--- src/rtl/bullet_controller_if.sv ---
// Control handshake between the game logic and one bullet controller: fire request/ack,
// frame tick, hit pulse, and the bullet's live position/state.
interface bullet_controller_if;
  logic       Frame_Tick_In;
  logic       Fire_In;
  logic [9:0] Fire_X_In;
  logic [9:0] Fire_Y_In;
  logic [1:0] Direction_In;
  logic       Hit_In;
  logic       Fire_Ack_Out;
  logic       Active_Out;
  logic [9:0] Bullet_X_Out;
  logic [9:0] Bullet_Y_Out;

  modport master (
    output Frame_Tick_In, Fire_In, Fire_X_In, Fire_Y_In, Direction_In, Hit_In,
    input  Fire_Ack_Out, Active_Out, Bullet_X_Out, Bullet_Y_Out
  );

  modport slave (
    input  Frame_Tick_In, Fire_In, Fire_X_In, Fire_Y_In, Direction_In, Hit_In,
    output Fire_Ack_Out, Active_Out, Bullet_X_Out, Bullet_Y_Out
  );
endinterface

--- src/rtl/bullet_controller.sv ---
// Single-bullet controller: fire/fly/kill FSM stepping once per frame, plus a 3-stage
// render pipeline that addresses the sprite ROM and composites over the background.
module bullet_controller #(
  parameter int unsigned SPRITE_SIZE = 10,
  parameter int unsigned SCREEN_W    = 640,
  parameter int unsigned SCREEN_H    = 480,
  parameter int unsigned SPEED       = 4,
  parameter logic [11:0] KEY_COLOUR  = 12'hFFF
) (
  input  logic                        Master_Clock_In,
  input  logic                        Reset_In,
  bullet_controller_if.slave          ctrl,
  input  logic [9:0]                  xInput,
  input  logic [9:0]                  yInput,
  input  logic [11:0]                 Background_In,
  output logic [9:0]                  Sprite_X_Out,
  output logic [9:0]                  Sprite_Y_Out,
  input  logic [11:0]                 Sprite_Colour_In,
  output logic [11:0]                 ColourData
);

  localparam logic [11:0] LIM_X = 12'(SCREEN_W - SPRITE_SIZE);
  localparam logic [11:0] LIM_Y = 12'(SCREEN_H - SPRITE_SIZE);
  localparam logic [11:0] STEP  = 12'(SPEED);
  localparam logic [10:0] SIZE  = 11'(SPRITE_SIZE);

  typedef enum logic {StIdle, StFlying} state_e;

  state_e      r_state, w_state_next;
  logic [9:0]  r_bx, r_by, w_bx_next, w_by_next;
  logic [1:0]  r_dir, w_dir_next;
  logic        r_ack, w_ack_next;
  logic [11:0] w_step_x, w_step_y;

  // 12-bit step: an underflow wraps to a huge value, so one upper-bound test covers both edges.
  always_comb begin
    w_step_x = {2'b00, r_bx};
    w_step_y = {2'b00, r_by};
    unique case (r_dir)
      2'b00: w_step_y = {2'b00, r_by} - STEP;
      2'b01: w_step_y = {2'b00, r_by} + STEP;
      2'b10: w_step_x = {2'b00, r_bx} - STEP;
      2'b11: w_step_x = {2'b00, r_bx} + STEP;
      default: ;
    endcase
  end

  always_comb begin
    w_state_next = r_state;
    w_bx_next    = r_bx;
    w_by_next    = r_by;
    w_dir_next   = r_dir;
    w_ack_next   = 1'b0;
    unique case (r_state)
      StIdle: begin
        if (ctrl.Fire_In) begin
          w_bx_next    = ({2'b00, ctrl.Fire_X_In} > LIM_X) ? LIM_X[9:0] : ctrl.Fire_X_In;
          w_by_next    = ({2'b00, ctrl.Fire_Y_In} > LIM_Y) ? LIM_Y[9:0] : ctrl.Fire_Y_In;
          w_dir_next   = ctrl.Direction_In;
          w_ack_next   = 1'b1;
          w_state_next = StFlying;
        end
      end
      StFlying: begin
        if (ctrl.Hit_In) begin
          w_state_next = StIdle;
        end else if (ctrl.Frame_Tick_In) begin
          if (w_step_x > LIM_X || w_step_y > LIM_Y) begin
            w_state_next = StIdle;
          end else begin
            w_bx_next = w_step_x[9:0];
            w_by_next = w_step_y[9:0];
          end
        end
      end
      default: w_state_next = StIdle;
    endcase
  end

  always_ff @(posedge Master_Clock_In or posedge Reset_In) begin
    if (Reset_In) begin
      r_state <= StIdle;
      r_bx    <= '0;
      r_by    <= '0;
      r_dir   <= 2'b00;
      r_ack   <= 1'b0;
    end else begin
      r_state <= w_state_next;
      r_bx    <= w_bx_next;
      r_by    <= w_by_next;
      r_dir   <= w_dir_next;
      r_ack   <= w_ack_next;
    end
  end

  assign ctrl.Fire_Ack_Out = r_ack;
  assign ctrl.Active_Out   = (r_state == StFlying);
  assign ctrl.Bullet_X_Out = r_bx;
  assign ctrl.Bullet_Y_Out = r_by;

  // Render pipeline: S1 hit-test and ROM address, S2 waits on ROM, S3 composite.
  logic [10:0] w_x11, w_y11, w_bx11, w_by11;
  logic        w_inside;
  logic        r_in1, r_in2;
  logic [11:0] r_bg1, r_bg2, r_colour;
  logic [9:0]  r_sx, r_sy;

  assign w_x11  = {1'b0, xInput};
  assign w_y11  = {1'b0, yInput};
  assign w_bx11 = {1'b0, r_bx};
  assign w_by11 = {1'b0, r_by};
  assign w_inside = ctrl.Active_Out
                  && (w_x11 >= w_bx11) && (w_x11 < w_bx11 + SIZE)
                  && (w_y11 >= w_by11) && (w_y11 < w_by11 + SIZE);

  always_ff @(posedge Master_Clock_In or posedge Reset_In) begin
    if (Reset_In) begin
      r_in1    <= 1'b0;
      r_in2    <= 1'b0;
      r_sx     <= '0;
      r_sy     <= '0;
      r_bg1    <= '0;
      r_bg2    <= '0;
      r_colour <= '0;
    end else begin
      r_in1    <= w_inside;
      r_sx     <= w_inside ? (xInput - r_bx) : 10'd0;
      r_sy     <= w_inside ? (yInput - r_by) : 10'd0;
      r_bg1    <= Background_In;
      r_in2    <= r_in1;
      r_bg2    <= r_bg1;
      r_colour <= (r_in2 && (Sprite_Colour_In != KEY_COLOUR)) ? Sprite_Colour_In : r_bg2;
    end
  end

  assign Sprite_X_Out = r_sx;
  assign Sprite_Y_Out = r_sy;
  assign ColourData   = r_colour;

endmodule

--- src/flat_wrapper.sv ---
// flat-port wrapper written by rule: the top's interface ports become plain ports
module bullet_controller_flat 
#(
  parameter int unsigned SPRITE_SIZE = 10,
  parameter int unsigned SCREEN_W    = 640,
  parameter int unsigned SCREEN_H    = 480,
  parameter int unsigned SPEED       = 4,
  parameter logic [11:0] KEY_COLOUR  = 12'hFFF
)
  (Master_Clock_In, Reset_In, xInput, yInput, Background_In, Sprite_X_Out, Sprite_Y_Out, Sprite_Colour_In, ColourData, ctrl_Frame_Tick_In, ctrl_Fire_In, ctrl_Fire_X_In, ctrl_Fire_Y_In, ctrl_Direction_In, ctrl_Hit_In, ctrl_Fire_Ack_Out, ctrl_Active_Out, ctrl_Bullet_X_Out, ctrl_Bullet_Y_Out);
  bullet_controller_if ctrl_i ();
  input  logic Master_Clock_In;
  input  logic Reset_In;
  input  logic [9:0] xInput;
  input  logic [9:0] yInput;
  input  logic [11:0] Background_In;
  output logic [9:0] Sprite_X_Out;
  output logic [9:0] Sprite_Y_Out;
  input  logic [11:0] Sprite_Colour_In;
  output logic [11:0] ColourData;
  input wire logic [$bits(ctrl_i.Frame_Tick_In)-1:0] ctrl_Frame_Tick_In;
  input wire logic [$bits(ctrl_i.Fire_In)-1:0] ctrl_Fire_In;
  input wire logic [$bits(ctrl_i.Fire_X_In)-1:0] ctrl_Fire_X_In;
  input wire logic [$bits(ctrl_i.Fire_Y_In)-1:0] ctrl_Fire_Y_In;
  input wire logic [$bits(ctrl_i.Direction_In)-1:0] ctrl_Direction_In;
  input wire logic [$bits(ctrl_i.Hit_In)-1:0] ctrl_Hit_In;
  output wire logic [$bits(ctrl_i.Fire_Ack_Out)-1:0] ctrl_Fire_Ack_Out;
  output wire logic [$bits(ctrl_i.Active_Out)-1:0] ctrl_Active_Out;
  output wire logic [$bits(ctrl_i.Bullet_X_Out)-1:0] ctrl_Bullet_X_Out;
  output wire logic [$bits(ctrl_i.Bullet_Y_Out)-1:0] ctrl_Bullet_Y_Out;
  assign ctrl_i.Frame_Tick_In = ctrl_Frame_Tick_In;
  assign ctrl_i.Fire_In = ctrl_Fire_In;
  assign ctrl_i.Fire_X_In = ctrl_Fire_X_In;
  assign ctrl_i.Fire_Y_In = ctrl_Fire_Y_In;
  assign ctrl_i.Direction_In = ctrl_Direction_In;
  assign ctrl_i.Hit_In = ctrl_Hit_In;
  assign ctrl_Fire_Ack_Out = ctrl_i.Fire_Ack_Out;
  assign ctrl_Active_Out = ctrl_i.Active_Out;
  assign ctrl_Bullet_X_Out = ctrl_i.Bullet_X_Out;
  assign ctrl_Bullet_Y_Out = ctrl_i.Bullet_Y_Out;
  bullet_controller #(.SPRITE_SIZE(SPRITE_SIZE), .SCREEN_W(SCREEN_W), .SCREEN_H(SCREEN_H), .SPEED(SPEED), .KEY_COLOUR(KEY_COLOUR)) u_core (.Master_Clock_In(Master_Clock_In), .Reset_In(Reset_In), .ctrl(ctrl_i), .xInput(xInput), .yInput(yInput), .Background_In(Background_In), .Sprite_X_Out(Sprite_X_Out), .Sprite_Y_Out(Sprite_Y_Out), .Sprite_Colour_In(Sprite_Colour_In), .ColourData(ColourData));
endmodule
--- config.mk ---
export PLATFORM = ihp-sg13g2
export DESIGN_NAME = bullet_controller_flat
export DESIGN_NICKNAME = d
export VERILOG_FILES = /design/src/rtl/bullet_controller_if.sv /design/src/rtl/bullet_controller.sv /design/src/flat_wrapper.sv
export SDC_FILE = /design/constraint.sdc
export NUM_CORES = 1
export LEC_CHECK = 0
export BUFFER_PORTS_ARGS = -buffer_cell sg13g2_buf_2
export CAP_MARGIN = 20
export CORE_UTILIZATION = 55
export DETAILED_ROUTE_END_ITERATION = 8
export GPL_TIMING_DRIVEN = 1
export PLACE_DENSITY = 0.86
export SYNTH_ARGS = -nofsm -noshare
export SYNTH_HDL_FRONTEND = slang
export SYNTH_SLANG_ARGS = --single-unit
--- constraint.sdc ---
create_clock -name Master_Clock_In -period 4.9 [get_ports Master_Clock_In]
set_input_delay 0.98 -clock Master_Clock_In [delete_from_list [all_inputs] [get_ports Master_Clock_In]]
set_output_delay 0.98 -clock Master_Clock_In [all_outputs]
set_load 0.05 [all_outputs]
==> results.tsv, run 1 <==
stage	metric	value	unit
worst_hold_path	worst min path class	reg -> reg	
clock_network	htree depth	4	
grt	Metal4 Use GR	0	
sta	Clock Skews	0.00724	ns
critical_path	R2R Setup Slk	2.42	ns
sta	total negative setup slack	0	ns
logic_synthesis	Syn Inst Count	569	
sta	endpoints failing hold	0	
logic_synthesis	ys flop type	dfrbpq_1	
critical_path	Critical Path Max Stage Delay	0.41	ns
power	internal power	0.00148	W
critical_path	Slowest cell on crit path	a221oi_1	
sta	fin crit share	0.507	
logic_synthesis	#FFs+latches synth	70	
clock_network	CTS tree	done	
grt	GR Util Metal2	0.269	
power	P_leak	371	nW
clock_network	clock root buffer master	buf_4	
detailed_routing	vias per cell	6.57	
power	overall power	0.00236	W
floorplan	full die area	25000	um^2
sta	Fmax	0.402	GHz
critical_path	data required time of the critical path	5.09	ns
sta	Slew @ Worst Pin	0.465	ns
critical_path	Most common cell on crit path	buf_1	
floorplan	Chip Width	158	um
placed_design	HPWL Detailed	14900	um
logic_synthesis	xor/xnor share of the synthesized area	0.0366	
sta	max-fanout violation count	1	
critical_path	CP endpoint kind	flop	
sta	relative slew slack	0.815	
sta	Final Critical Period	2.48	ns
detailed_routing	DRT Pass-1 Iters	5	
sta	Pins Over Slew Limit	0	
floorplan	row count	32	
logic_synthesis	number of synthesis warnings	1	
floorplan	die height	158	um
run_status	status	complete, but fails checks	
critical_path	Worst Path Max Fanout	8	
detailed_routing	routed via count	4637	
finish	fin nets	769	
grt	largest net degree at the start of global routing	17	
finish	diode count	0	
floorplan	tap cell count	0	
power	Comb pwr share	0.414	
logic_synthesis	sequential share of the synthesized area	0.412	
logic_synthesis	main combinational cell family by area after synthesis	simple AND/OR/NAND/NOR gates	
logic_synthesis	mux share of post-synthesis cell area	0.0392	
critical_path	Worst Setup Path Type	reg -> reg	
grt	initial antenna violation count	0	
placed_design	port bufs	112	
clock_network	Post-CTS Setup Bufs	0	
power	Sequential Power Share	0.412	
logic_synthesis	simple-gate share of the synthesized area	0.261	
grt	GRT Metal3 Usage	0.150	
floorplan	starting density of the core	0.562	
clock_network	post-cts resize count	0	
detailed_routing	DRT antenna net count	0	
run_status	violated checks	max-fanout violations	
finish	design area	9690	um^2
floorplan	Ports	125	
placed_design	Routability Congestion	0.564	
critical_path	Top delay family on crit path	compound AO/OA/AOI/OAI gates	
logic_synthesis	compound-gate portion of the synthesized area	0.167	
logic_synthesis	Distinct cells, synth	35	
detailed_routing	First DRT Iteration DRCs	349	
clock_network	clock sinks	70	
finish	P&R area growth vs syn	16.5	%
job	MaxCap Viol Count	0	
placed_design	placed inst area	9250	um^2
grt	total gr overflow	0	
grt	vias in the first global route	4402	
critical_path	sequence of cells on the critical path	buf_1 -> nand4_1 -> nor4_1 -> or3_2 -> nand4_1 -> a221oi_1 -> a21oi_2 -> buf_1 -> buf_1 -> a21o_1 -> a22oi_1	
clock_network	Max Root-Sink Buffers	2	
power	pwr/cell area	243	nW/um^2
detailed_routing	drt drc	0	
detailed_routing	wire per inst	26.7	um
power	Sw Share	0.371	
floorplan	core area	14800	um^2
grt	gr usage total	0.101	
power	switching pwr	0.000873	W
clock_network	Num CTS Buffers	17	
detailed_routing	final WL	18800	um
logic_synthesis	synthesized area	8320	um^2
logic_synthesis	Post-Syn Area per Cell	14.6	um^2
finish	fraction of layout cells with a size suffix above 1	0.191	
clock_network	# hold bufs at CTS	0	
sta	Setup-failing EPs final	0	
finish	Util after Layout	0.655	
power	Peak supply drop	4510	uV
critical_path	CP arrival	2.68	ns
critical_path	Buf/Inv on CP	3	
clock_network	Skew-Pair Late Insertion Delay	0.33	ns
clock_network	CTS clk-pin slew, worst paths	0.03	ns
critical_path	CP Launch Type	flop	
sta	RSZ-0062 raised after global routing	no	
power	Clock power frac	0.174	
grt	grt peak-use layer	Metal2	
grt	first-pass GRT wire length	29000	um
==> layout make-up <==
class | instances | area [um^2]
fillers | 768 | 5110
multi-input cells | 405 | 4200
flip-flops and latches | 70 | 3430
repair buffers | 157 | 1340
clock buffers | 17 | 392
inverters | 35 | 191
tie cells | 12 | 87.1
clock inverters | 10 | 54.4
==> worst paths after layout <==
path,from,endpoint,cells after the start
worst min register to register,u_core.r_in1,u_core.r_in2,0
min in group asynchronous,Reset_In,u_core.Sprite_X_Out[2],2
worst max-delay path,u_core.r_dir[0],u_core.ctrl.Bullet_Y_Out[8],11
max in group asynchronous,Reset_In,u_core.ColourData[2],5
worst max register to register,u_core.r_dir[0],u_core.ctrl.Bullet_Y_Out[8],11
worst min-delay path,u_core.r_in1,u_core.r_in2,0
==> metrics by stage <==
stage	worst slack [ns]	hold slack (ns)	instances
final	2.42	0.190	706
after global placement	2.26	0.184	679
after detailed placement	2.17	0.184	679
after CTS	2.48	0.184	706
after floorplan	2.49	0.184	580
after global routing	2.27	0.186	706
==> synth_stat cells (2+ instances only) <==
cell,n,area (um^2)
dfrbpq_1,70,3430
o21ai_1,50,454
buf_1,44,319
nand2_1,40,290
nor2_1,39,283
inv_1,35,191
a21oi_1,31,281
nand3_1,26,236
nand2b_1,24,218
a221oi_1,23,334
a22oi_1,19,206
nand4_1,19,207
nor2b_1,19,172
mux2_1,18,327
xnor2_1,15,218
nor3_1,12,109
and3_1,11,140
a21o_1,8,102
and2_1,8,72.6
buf_2,8,72.6
nor4_1,8,87.1
or2_1,7,63.5
nand3b_1,6,76.2
xor2_1,6,87.1
and4_1,4,58.1
buf_4,4,58.1
or3_1,4,50.8
buf_8,2,47.2
nor4_2,2,43.5
or4_1,2,29.0
==> power groups by stage <==
stage	Combinational [W]	Clock (W)	Sequential, W
CTS	0.000964	0.000416	0.000967
detailed placement	0.000958	0	0.000973
global route	0.00106	0.000439	0.000981
global placement	0.000934	0	0.000969
finish	0.000975	0.000411	0.000970
floorplan	0.000652	0	0.00106
==> flip-flops by register name, indices dropped and copies added (netlist names) <==
signal and cells:
u_core.ColourData 12, u_core.Sprite_Y_Out 4, u_core.Sprite_X_Out 4, u_core.r_bg2 12, u_core.ctrl.Active_Out 1, u_core.r_in2 1, u_core.r_bg1 12, u_core.r_dir 2
u_core.ctrl.Bullet_X_Out 10, u_core.ctrl.Bullet_Y_Out 10, u_core.r_in1 1, u_core.ctrl.Fire_Ack_Out 1
==> metal layers <==
layer / up-vias / share of wire / routed length (um)
Metal1: 2302 / - / -
Metal2: 2115 / 0.51 / 9640
Metal3: 216 / 0.43 / 8110
Metal4: 4 / 0.056 / 1050
Metal5: - / 0.0015 / 29
==> layout by cell type, fill, tap and decap left out, types with 19 or more instances in the layout <==
| cell type | count |
|---|---|
| buf_2 | 112 |
| nor2b_1 | 19 |
| inv_1 | 45 |
| nand2_1 | 40 |
| buf_1 | 45 |
| nor2_1 | 39 |
| nand2b_1 | 24 |
| nand3_1 | 26 |
| nand4_1 | 19 |
| o21ai_1 | 50 |
| a21oi_1 | 31 |
| a22oi_1 | 19 |
| a221oi_1 | 23 |
| dfrbpq_1 | 70 |
==> cell families (layout without fill, tap and decap cells) <==
| group | count (synthesis) | after routing |
|---|---|---|
| muxes | 18 | 18 |
| AOI/OAI and AO/OA | 132 | 132 |
| buffers and inverters | 93 | 219 |
| xor gates and xnor gates | 21 | 21 |
| DFF | 70 | 70 |
| other | 1 | 12 |
| and+or+nand+nor | 234 | 234 |
Note: power is estimated with default switching activity, not from simulation.
==> run 2: changes to the inputs <==
Settings changed: CORE_UTILIZATION 55 to 49, PLACE_DENSITY 0.86 to 0.81.
Clock period 4.9 ns to 2.05 ns, I/O delays scaled along.
==> run 2 against run 1 <==
  * The run still ends with max-fanout violations unresolved
  * Critical path type unchanged
  * Non-clock buffer count up 21
  * Cell count rose by 3.0%
  * Largest power group unchanged
  * Worst setup slack got worse by 2.3 ns
  * Clock-buffer cell count stayed put
  * Routed wire length is 2.2% higher
  * Combinational power rose to 2.5 times the previous value
  * Sequential power grew 140%
  * Clock skew shrank 0.00082 ns
  * Highest routed layer unchanged
  * Register-to-register slack worse by 2.3 ns
  * Core utilization decreased by 6.2 points
  * First-iteration DRC count increased by 6.0%
==> results.tsv, run 2 (synthesized netlist as in run 1, its figures left out) <==
stage	metric	value	unit	change
floorplan	die height	165	um	was 158 um
sta	fin crit share	0.935		was 0.507
detailed_routing	routed via count	4691		was 4637
power	pwr/cell area	580	nW/um^2	was 243 nW/um^2
sta	relative slew slack	0.849		was 0.815
critical_path	data required time of the critical path	2.23	ns	was 5.09 ns
critical_path	Slowest cell on crit path	nor4_2		was a221oi_1
detailed_routing	drt drc	0		unchanged
detailed_routing	DRT Pass-1 Iters	4		was 5
critical_path	Critical Path Sink	u_core.ctrl.Bullet_X_Out[5]		was u_core.ctrl.Bullet_Y_Out[8]
critical_path	Worst Path Max Fanout	8		unchanged
sta	max-fanout violation count	1		unchanged
sta	Pins Over Slew Limit	0		unchanged
floorplan	Chip Width	165	um	was 158 um
critical_path	CP endpoint kind	flop		unchanged
finish	diode count	0		unchanged
grt	first-pass GRT wire length	29800	um	was 29000 um
critical_path	Critical Path Max Stage Delay	0.36	ns	was 0.41 ns
power	internal power	0.00360	W	was 0.00148 W
power	Clock power frac	0.171		was 0.174
critical_path	Worst Setup Path Type	reg -> reg		unchanged
critical_path	Register-to-Register Path Depth	9		was 11
sta	Clock Skews	0.00641	ns	was 0.00724 ns
critical_path	sequence of cells on the critical path	nor4_2 -> and3_1 -> or3_2 -> nand4_1 -> a221oi_1 -> buf_2 -> nand4_1 -> xnor2_1 -> a221oi_1		was buf_1 -> nand4_1 -> nor4_1 -> or3_2 -> nand4_1 -> a221oi_1 -> a21oi_2 -> buf_1 -> buf_1 -> a21o_1 -> a22oi_1
placed_design	DP Worst Slack	0.0258	ns	was 2.17 ns
power	Peak supply drop	6290	uV	was 4510 uV
clock_network	Max Root-Sink Buffers	2		unchanged
placed_design	HPWL Detailed	15700	um	was 14900 um
floorplan	full die area	27300	um^2	was 25000 um^2
finish	fraction of layout cells with a size suffix above 1	0.199		was 0.191
detailed_routing	final WL	19300	um	was 18800 um
clock_network	CTS clk-pin slew, worst paths	0.03	ns	about the same
clock_network	clock sinks	70		unchanged
clock_network	CTS tree	done		unchanged
run_status	violated checks	max-fanout violations		unchanged
placed_design	port bufs	112		unchanged
sta	Fmax	0.522	GHz	was 0.402 GHz
detailed_routing	First DRT Iteration DRCs	370		was 349
placed_design	placed inst area	9360	um^2	was 9250 um^2
clock_network	clock root buffer master	buf_4		unchanged
sta	Setup-failing EPs final	0		unchanged
power	Sequential Power Share	0.402		was 0.412
sta	Final Critical Period	1.92	ns	was 2.48 ns
power	Sw Share	0.371		about the same
finish	commonest non-fill, non-tap cell in the layout	buf_2		unchanged
worst_hold_path	worst min path class	in -> reg		was reg -> reg
detailed_routing	vias per cell	6.45		was 6.57
critical_path	CP arrival	2.10	ns	was 2.68 ns
grt	vias in the first global route	4561		was 4402
detailed_routing	routed wl Metal4	1040	um	was 1050 um
power	P_leak	479	nW	was 371 nW
critical_path	Crit. Startpoint	u_core.ctrl.Bullet_Y_Out[2]		was u_core.r_dir[0]
floorplan	row count	34		was 32
critical_path	CP Launch Type	flop		unchanged
floorplan	starting density of the core	0.500		was 0.562
critical_path	worst reg2reg path endpoint	u_core.ctrl.Bullet_X_Out[5]		was u_core.ctrl.Bullet_Y_Out[8]
critical_path	FF-to-FF Start	u_core.ctrl.Bullet_Y_Out[2]		was u_core.r_dir[0]
floorplan	tap cell count	0		unchanged
clock_network	Num CTS Buffers	17		unchanged
grt	total gr overflow	0		unchanged
job	MaxCap Viol Count	0		unchanged
finish	most frequent cells in the layout	buf_2, dfrbpq_1, buf_1, o21ai_1, inv_1		was buf_2, dfrbpq_1, o21ai_1, inv_1, buf_1
power	switching pwr	0.00213	W	was 0.000873 W
sta	Slew @ Worst Pin	0.378	ns	was 0.465 ns
clock_network	htree depth	4		unchanged
detailed_routing	Metal2 WL	10000	um	was 9640 um
sta	setup ws final	0.134	ns	was 2.42 ns
placed_design	Routability Congestion	0.524		was 0.564
detailed_routing	DRT antenna net count	0		unchanged
sta	endpoints failing hold	0		unchanged
floorplan	Ports	125		unchanged
finish	fin nets	790		was 769
run_status	status	complete, but fails checks		unchanged
detailed_routing	wire per inst	26.5	um	was 26.7 um
sta	Hold WS	0.173	ns	was 0.190 ns
clock_network	Skew-Pair Late Insertion Delay	0.32	ns	was 0.33 ns
finish	P&R area growth vs syn	18.6	%	was 16.5%
finish	design area	9870	um^2	was 9690 um^2
power	Comb pwr share	0.427		was 0.414
grt	largest net degree at the start of global routing	17		unchanged
floorplan	core area	16700	um^2	was 14800 um^2
grt	gr usage total	0.0954		was 0.101
critical_path	R2R Setup Slk	0.13	ns	was 2.42 ns
grt	initial antenna violation count	0		unchanged
detailed_routing	Metal3 routed WL	8180	um	was 8110 um
==> run 2: cell types whose count changed in the layout (fill, tap and decap cells not counted), sizes merged <==
cell and change:
buf +21
==> run 2: how the worst min path moves through the flow <==
stage                                 from               end  slack [ns]  cells after the start
after floorplan            u_core.r_bg1[0]   u_core.r_bg2[0]        0.18                      0
after global placement     u_core.r_bg1[7]   u_core.r_bg2[7]        0.18                      0
after detailed placement  u_core.r_bg1[10]  u_core.r_bg2[10]        0.18                      0
after CTS                 Background_In[9]   u_core.r_bg1[9]        0.15                      1
after global routing      Background_In[9]   u_core.r_bg1[9]        0.13                      1
final                     Background_In[9]   u_core.r_bg1[9]        0.17                      1
==> run 2: metal layers <==
metal | track usage | share of wire | vias to the layer above
Metal4 | 0.00118 | 0.054 | 4
Metal1 | - | - | 2345
Metal5 | 0 | 0.0014 | -
Metal2 | 0.250 | 0.52 | 2112
Metal3 | 0.143 | 0.42 | 230
==> run 2: critical path, delay by kind of cell, from the launching register on <==
family / cells / cell delay [ns]
xor+xnor: 1 / 0.15
buf+inv: 1 / 0.14
simple gates: 5 / 0.98
compound gates: 2 / 0.28
flops: 1 / 0.24
==> run 2: power groups by stage <==
stage               registers [W]  logic (W)  clock network, W
floorplan                 0.00252    0.00156                 0
global placement          0.00230    0.00231                 0
detailed placement        0.00231    0.00237                 0
CTS                       0.00230    0.00238          0.000995
global route              0.00233    0.00268           0.00106
finish                    0.00230    0.00245          0.000978
==> run 2: what timing repair did <==
| action | in CTS | in global routing |
|---|---|---|
| setup buffers | 0 | 6 |
| setup endpoints to repair | 0 | 24 |
| resized for setup | 0 | 8 |
| hold buffers | 0 | 0 |
==> run 2: per-stage QoR <==
step           TNS (ns)  utilization  cells  power (W)
2_1_floorplan         0            -    580    0.00408
3_3_place_gp          0        0.562    694    0.00461
3_5_place_dp          0        0.562    694    0.00468
4_1_cts               0        0.589    721    0.00567
5_1_grt        -0.00249        0.593    727    0.00607
6_report              0        0.593    727    0.00573
==> run 2: layout make-up <==
| type | instances | area, um^2 |
|---|---|---|
| fill | 912 | 6790 |
| multi-input combinational | 405 | 4200 |
| sequential | 70 | 3430 |
| timing repair buffer | 178 | 1520 |
| clock buffer | 17 | 392 |
| inverter | 35 | 191 |
| tie | 12 | 87.1 |
| clock inverter | 10 | 54.4 |
==> run 3: changes to the inputs <==
Settings changed: PLACE_DENSITY 0.81 to unset, PLACE_DENSITY_LB_ADDON set to 0.25.
==> run 3 against run 2 <==
  * Fmax fell by 0.42%
  * Worst setup slack got worse by 0.0080 ns
  * Cell count fell by 0.55%
  * Highest routed layer unchanged
  * The run still ends with max-fanout violations unresolved
==> results.tsv, run 3 (synthesized netlist as in run 1, its figures left out) <==
stage	metric	value	unit	change
sta	RSZ-0062 raised after global routing	no		
grt	total gr overflow	0		unchanged
clock_network	clock root buffer master	buf_4		unchanged
critical_path	Worst Setup Path Type	reg -> reg		unchanged
grt	largest net degree at the start of global routing	17		unchanged
power	Sequential Power Share	0.405		was 0.402
power	pwr/cell area	581	nW/um^2	was 580 nW/um^2
placed_design	DP Worst Slack	-0.0198	ns	was 0.0258 ns
placed_design	port bufs	112		unchanged
sta	fin crit share	0.939		was 0.935
finish	P&R area growth vs syn	18.5	%	was 18.6%
power	P_leak	473	nW	was 479 nW
floorplan	full die area	27300	um^2	unchanged
grt	vias in the first global route	4526		was 4561
detailed_routing	routed via count	4581		was 4691
finish	diode count	0		unchanged
clock_network	Max Root-Sink Buffers	2		unchanged
clock_network	CTS tree	done		unchanged
worst_hold_path	worst min path class	in -> reg		unchanged
sta	Hold WS	0.167	ns	was 0.173 ns
finish	commonest non-fill, non-tap cell in the layout	buf_2		unchanged
power	internal power	0.00361	W	was 0.00360 W
job	MaxCap Viol Count	0		unchanged
detailed_routing	vias per cell	6.34		was 6.45
sta	Setup-failing EPs final	0		unchanged
finish	Util after Layout	0.592		was 0.593
power	Clock power frac	0.171		about the same
floorplan	core area	16700	um^2	unchanged
sta	endpoints failing hold	0		unchanged
sta	Slew @ Worst Pin	0.365	ns	was 0.378 ns
clock_network	htree depth	4		unchanged
critical_path	Slowest cell on crit path	dfrbpq_1		was nor4_2
clock_network	clock sinks	70		unchanged
critical_path	CP Launch Type	flop		unchanged
sta	setup ws final	0.126	ns	was 0.134 ns
critical_path	Buf/Inv on CP	2		was 1
critical_path	Critical Path Max Stage Delay	0.22	ns	was 0.36 ns
detailed_routing	wire per inst	26.1	um	was 26.5 um
power	switching pwr	0.00212	W	was 0.00213 W
floorplan	starting density of the core	0.500		unchanged
finish	area of the multi-input gates	4210	um^2	was 4200 um^2
clock_network	CTS clk-pin slew, worst paths	0.03	ns	about the same
sta	Pins Over Slew Limit	0		unchanged
placed_design	dpl cells	696		was 694
finish	Post-Layout Cell Count	723		was 727
detailed_routing	drt drc	0		unchanged
finish	fraction of layout cells with a size suffix above 1	0.206		was 0.199
sta	relative slew slack	0.854		was 0.849
detailed_routing	final WL	18900	um	was 19300 um
finish	fin nets	786		was 790
power	Comb pwr share	0.424		was 0.427
detailed_routing	DRT Pass-1 Iters	5		was 4
grt	initial antenna violation count	0		unchanged
sta	Clock Skews	0.00522	ns	was 0.00641 ns
run_status	violated checks	max-fanout violations		unchanged
placed_design	placed inst area	9380	um^2	was 9360 um^2
clock_network	Num CTS Buffers	17		unchanged
floorplan	tap cell count	0		unchanged
critical_path	CP endpoint kind	flop		unchanged
grt	first-pass GRT wire length	28400	um	was 29800 um
floorplan	Ports	125		unchanged
finish	Filler cells	926		was 912
critical_path	data required time of the critical path	2.26	ns	was 2.23 ns
power	Sw Share	0.370		was 0.371
floorplan	die height	165	um	unchanged
grt	gr usage total	0.0916		was 0.0954
critical_path	CP arrival	2.13	ns	was 2.10 ns
finish	design area	9860	um^2	was 9870 um^2
placed_design	HPWL Detailed	15400	um	was 15700 um
sta	max-fanout violation count	1		unchanged
placed_design	Routability Congestion	0.527		was 0.524
sta	Final Critical Period	1.92	ns	about the same
sta	Fmax	0.520	GHz	was 0.522 GHz
floorplan	row count	34		unchanged
run_status	status	complete, but fails checks		unchanged
power	Peak supply drop	5620	uV	was 6290 uV
critical_path	sequence of cells on the critical path	buf_1 -> a21oi_1 -> nor2_1 -> and4_1 -> o21ai_1 -> a221oi_1 -> o21ai_1 -> a221oi_1 -> buf_2 -> and3_1		was nor4_2 -> and3_1 -> or3_2 -> nand4_1 -> a221oi_1 -> buf_2 -> nand4_1 -> xnor2_1 -> a221oi_1
finish	Reg area	3430	um^2	about the same
critical_path	Worst Path Max Fanout	8		unchanged
finish	most frequent cells in the layout	buf_2, dfrbpq_1, buf_1, o21ai_1, inv_1		unchanged
floorplan	Chip Width	165	um	unchanged
clock_network	Skew-Pair Late Insertion Delay	0.33	ns	was 0.32 ns
detailed_routing	DRT antenna net count	0		unchanged
detailed_routing	First DRT Iteration DRCs	295		was 370
critical_path	Top delay family on crit path	compound AO/OA/AOI/OAI gates		was simple AND/OR/NAND/NOR gates
run 3: routing by layer:
layer | wire (um) | track usage | up-vias | part of all wire
Metal4 | 834 | 0.00455 | 4 | 0.044
Metal3 | 8400 | 0.144 | 169 | 0.45
Metal2 | 9610 | 0.227 | 2073 | 0.51
Metal1 | - | - | 2335 | -
Metal5 | 27 | 0 | - | 0.0014
run 3: area by class of cell:
cell class / count / share of cell area
multi-input cells: 405 / 0.427
tie cells: 12 / 0.00883
clock buffers: 17 / 0.0397
flip-flops and latches: 70 / 0.348
repair buffers: 174 / 0.152
clock inverters: 10 / 0.00552
inverters: 35 / 0.0193
run 3: worst register-to-register path, stage by stage (launching register included):
cell and delay [ns]:
dfrbpq_1 0.22, buf_1 0.18, a21oi_1 0.17, nor2_1 0.19, and4_1 0.20, o21ai_1 0.06
a221oi_1 0.17, o21ai_1 0.15, a221oi_1 0.15, buf_2 0.16, and3_1 0.13
run 3: worst paths after layout:
path | start | to | slack (ns) | cells after the start
worst max register to register | u_core.ctrl.Bullet_Y_Out[1] | u_core.Sprite_Y_Out[1] | 0.13 | 10
worst min-delay path | Background_In[10] | u_core.r_bg1[10] | 0.17 | 1
worst min register to register | u_core.r_bg1[9] | u_core.r_bg2[9] | 0.19 | 0
min in group asynchronous | Reset_In | u_core.ctrl.Bullet_Y_Out[0] | 0.39 | 2
worst max-delay path | u_core.ctrl.Bullet_Y_Out[1] | u_core.Sprite_Y_Out[1] | 0.13 | 10
max in group asynchronous | Reset_In | u_core.ctrl.Bullet_X_Out[9] | 1.12 | 4
run 3: what timing repair did:
item,CTS,global route
gates resized for setup,1,13
setup endpoints to repair,3,10
hold buffers,0,0
setup buffers,0,0
cloned,0,0
pin swaps,0,3
hold endpoints to repair,0,0
run 3: power by group through the flow:
stage | registers [W] | logic (W) | clock network (W)
after global placement | 0.00232 | 0.00232 | 0
final | 0.00232 | 0.00243 | 0.000980
after detailed placement | 0.00232 | 0.00236 | 0
after floorplan | 0.00252 | 0.00156 | 0
after global routing | 0.00234 | 0.00265 | 0.00105
after CTS | 0.00231 | 0.00237 | 0.00100
run 3: through the flow:
stage	setup TNS (ns)	total power, W
after floorplan	0	0.00408
after global routing	0	0.00605
after detailed placement	-0.0905	0.00469
after CTS	0	0.00568
after global placement	0	0.00464
final	0	0.00573
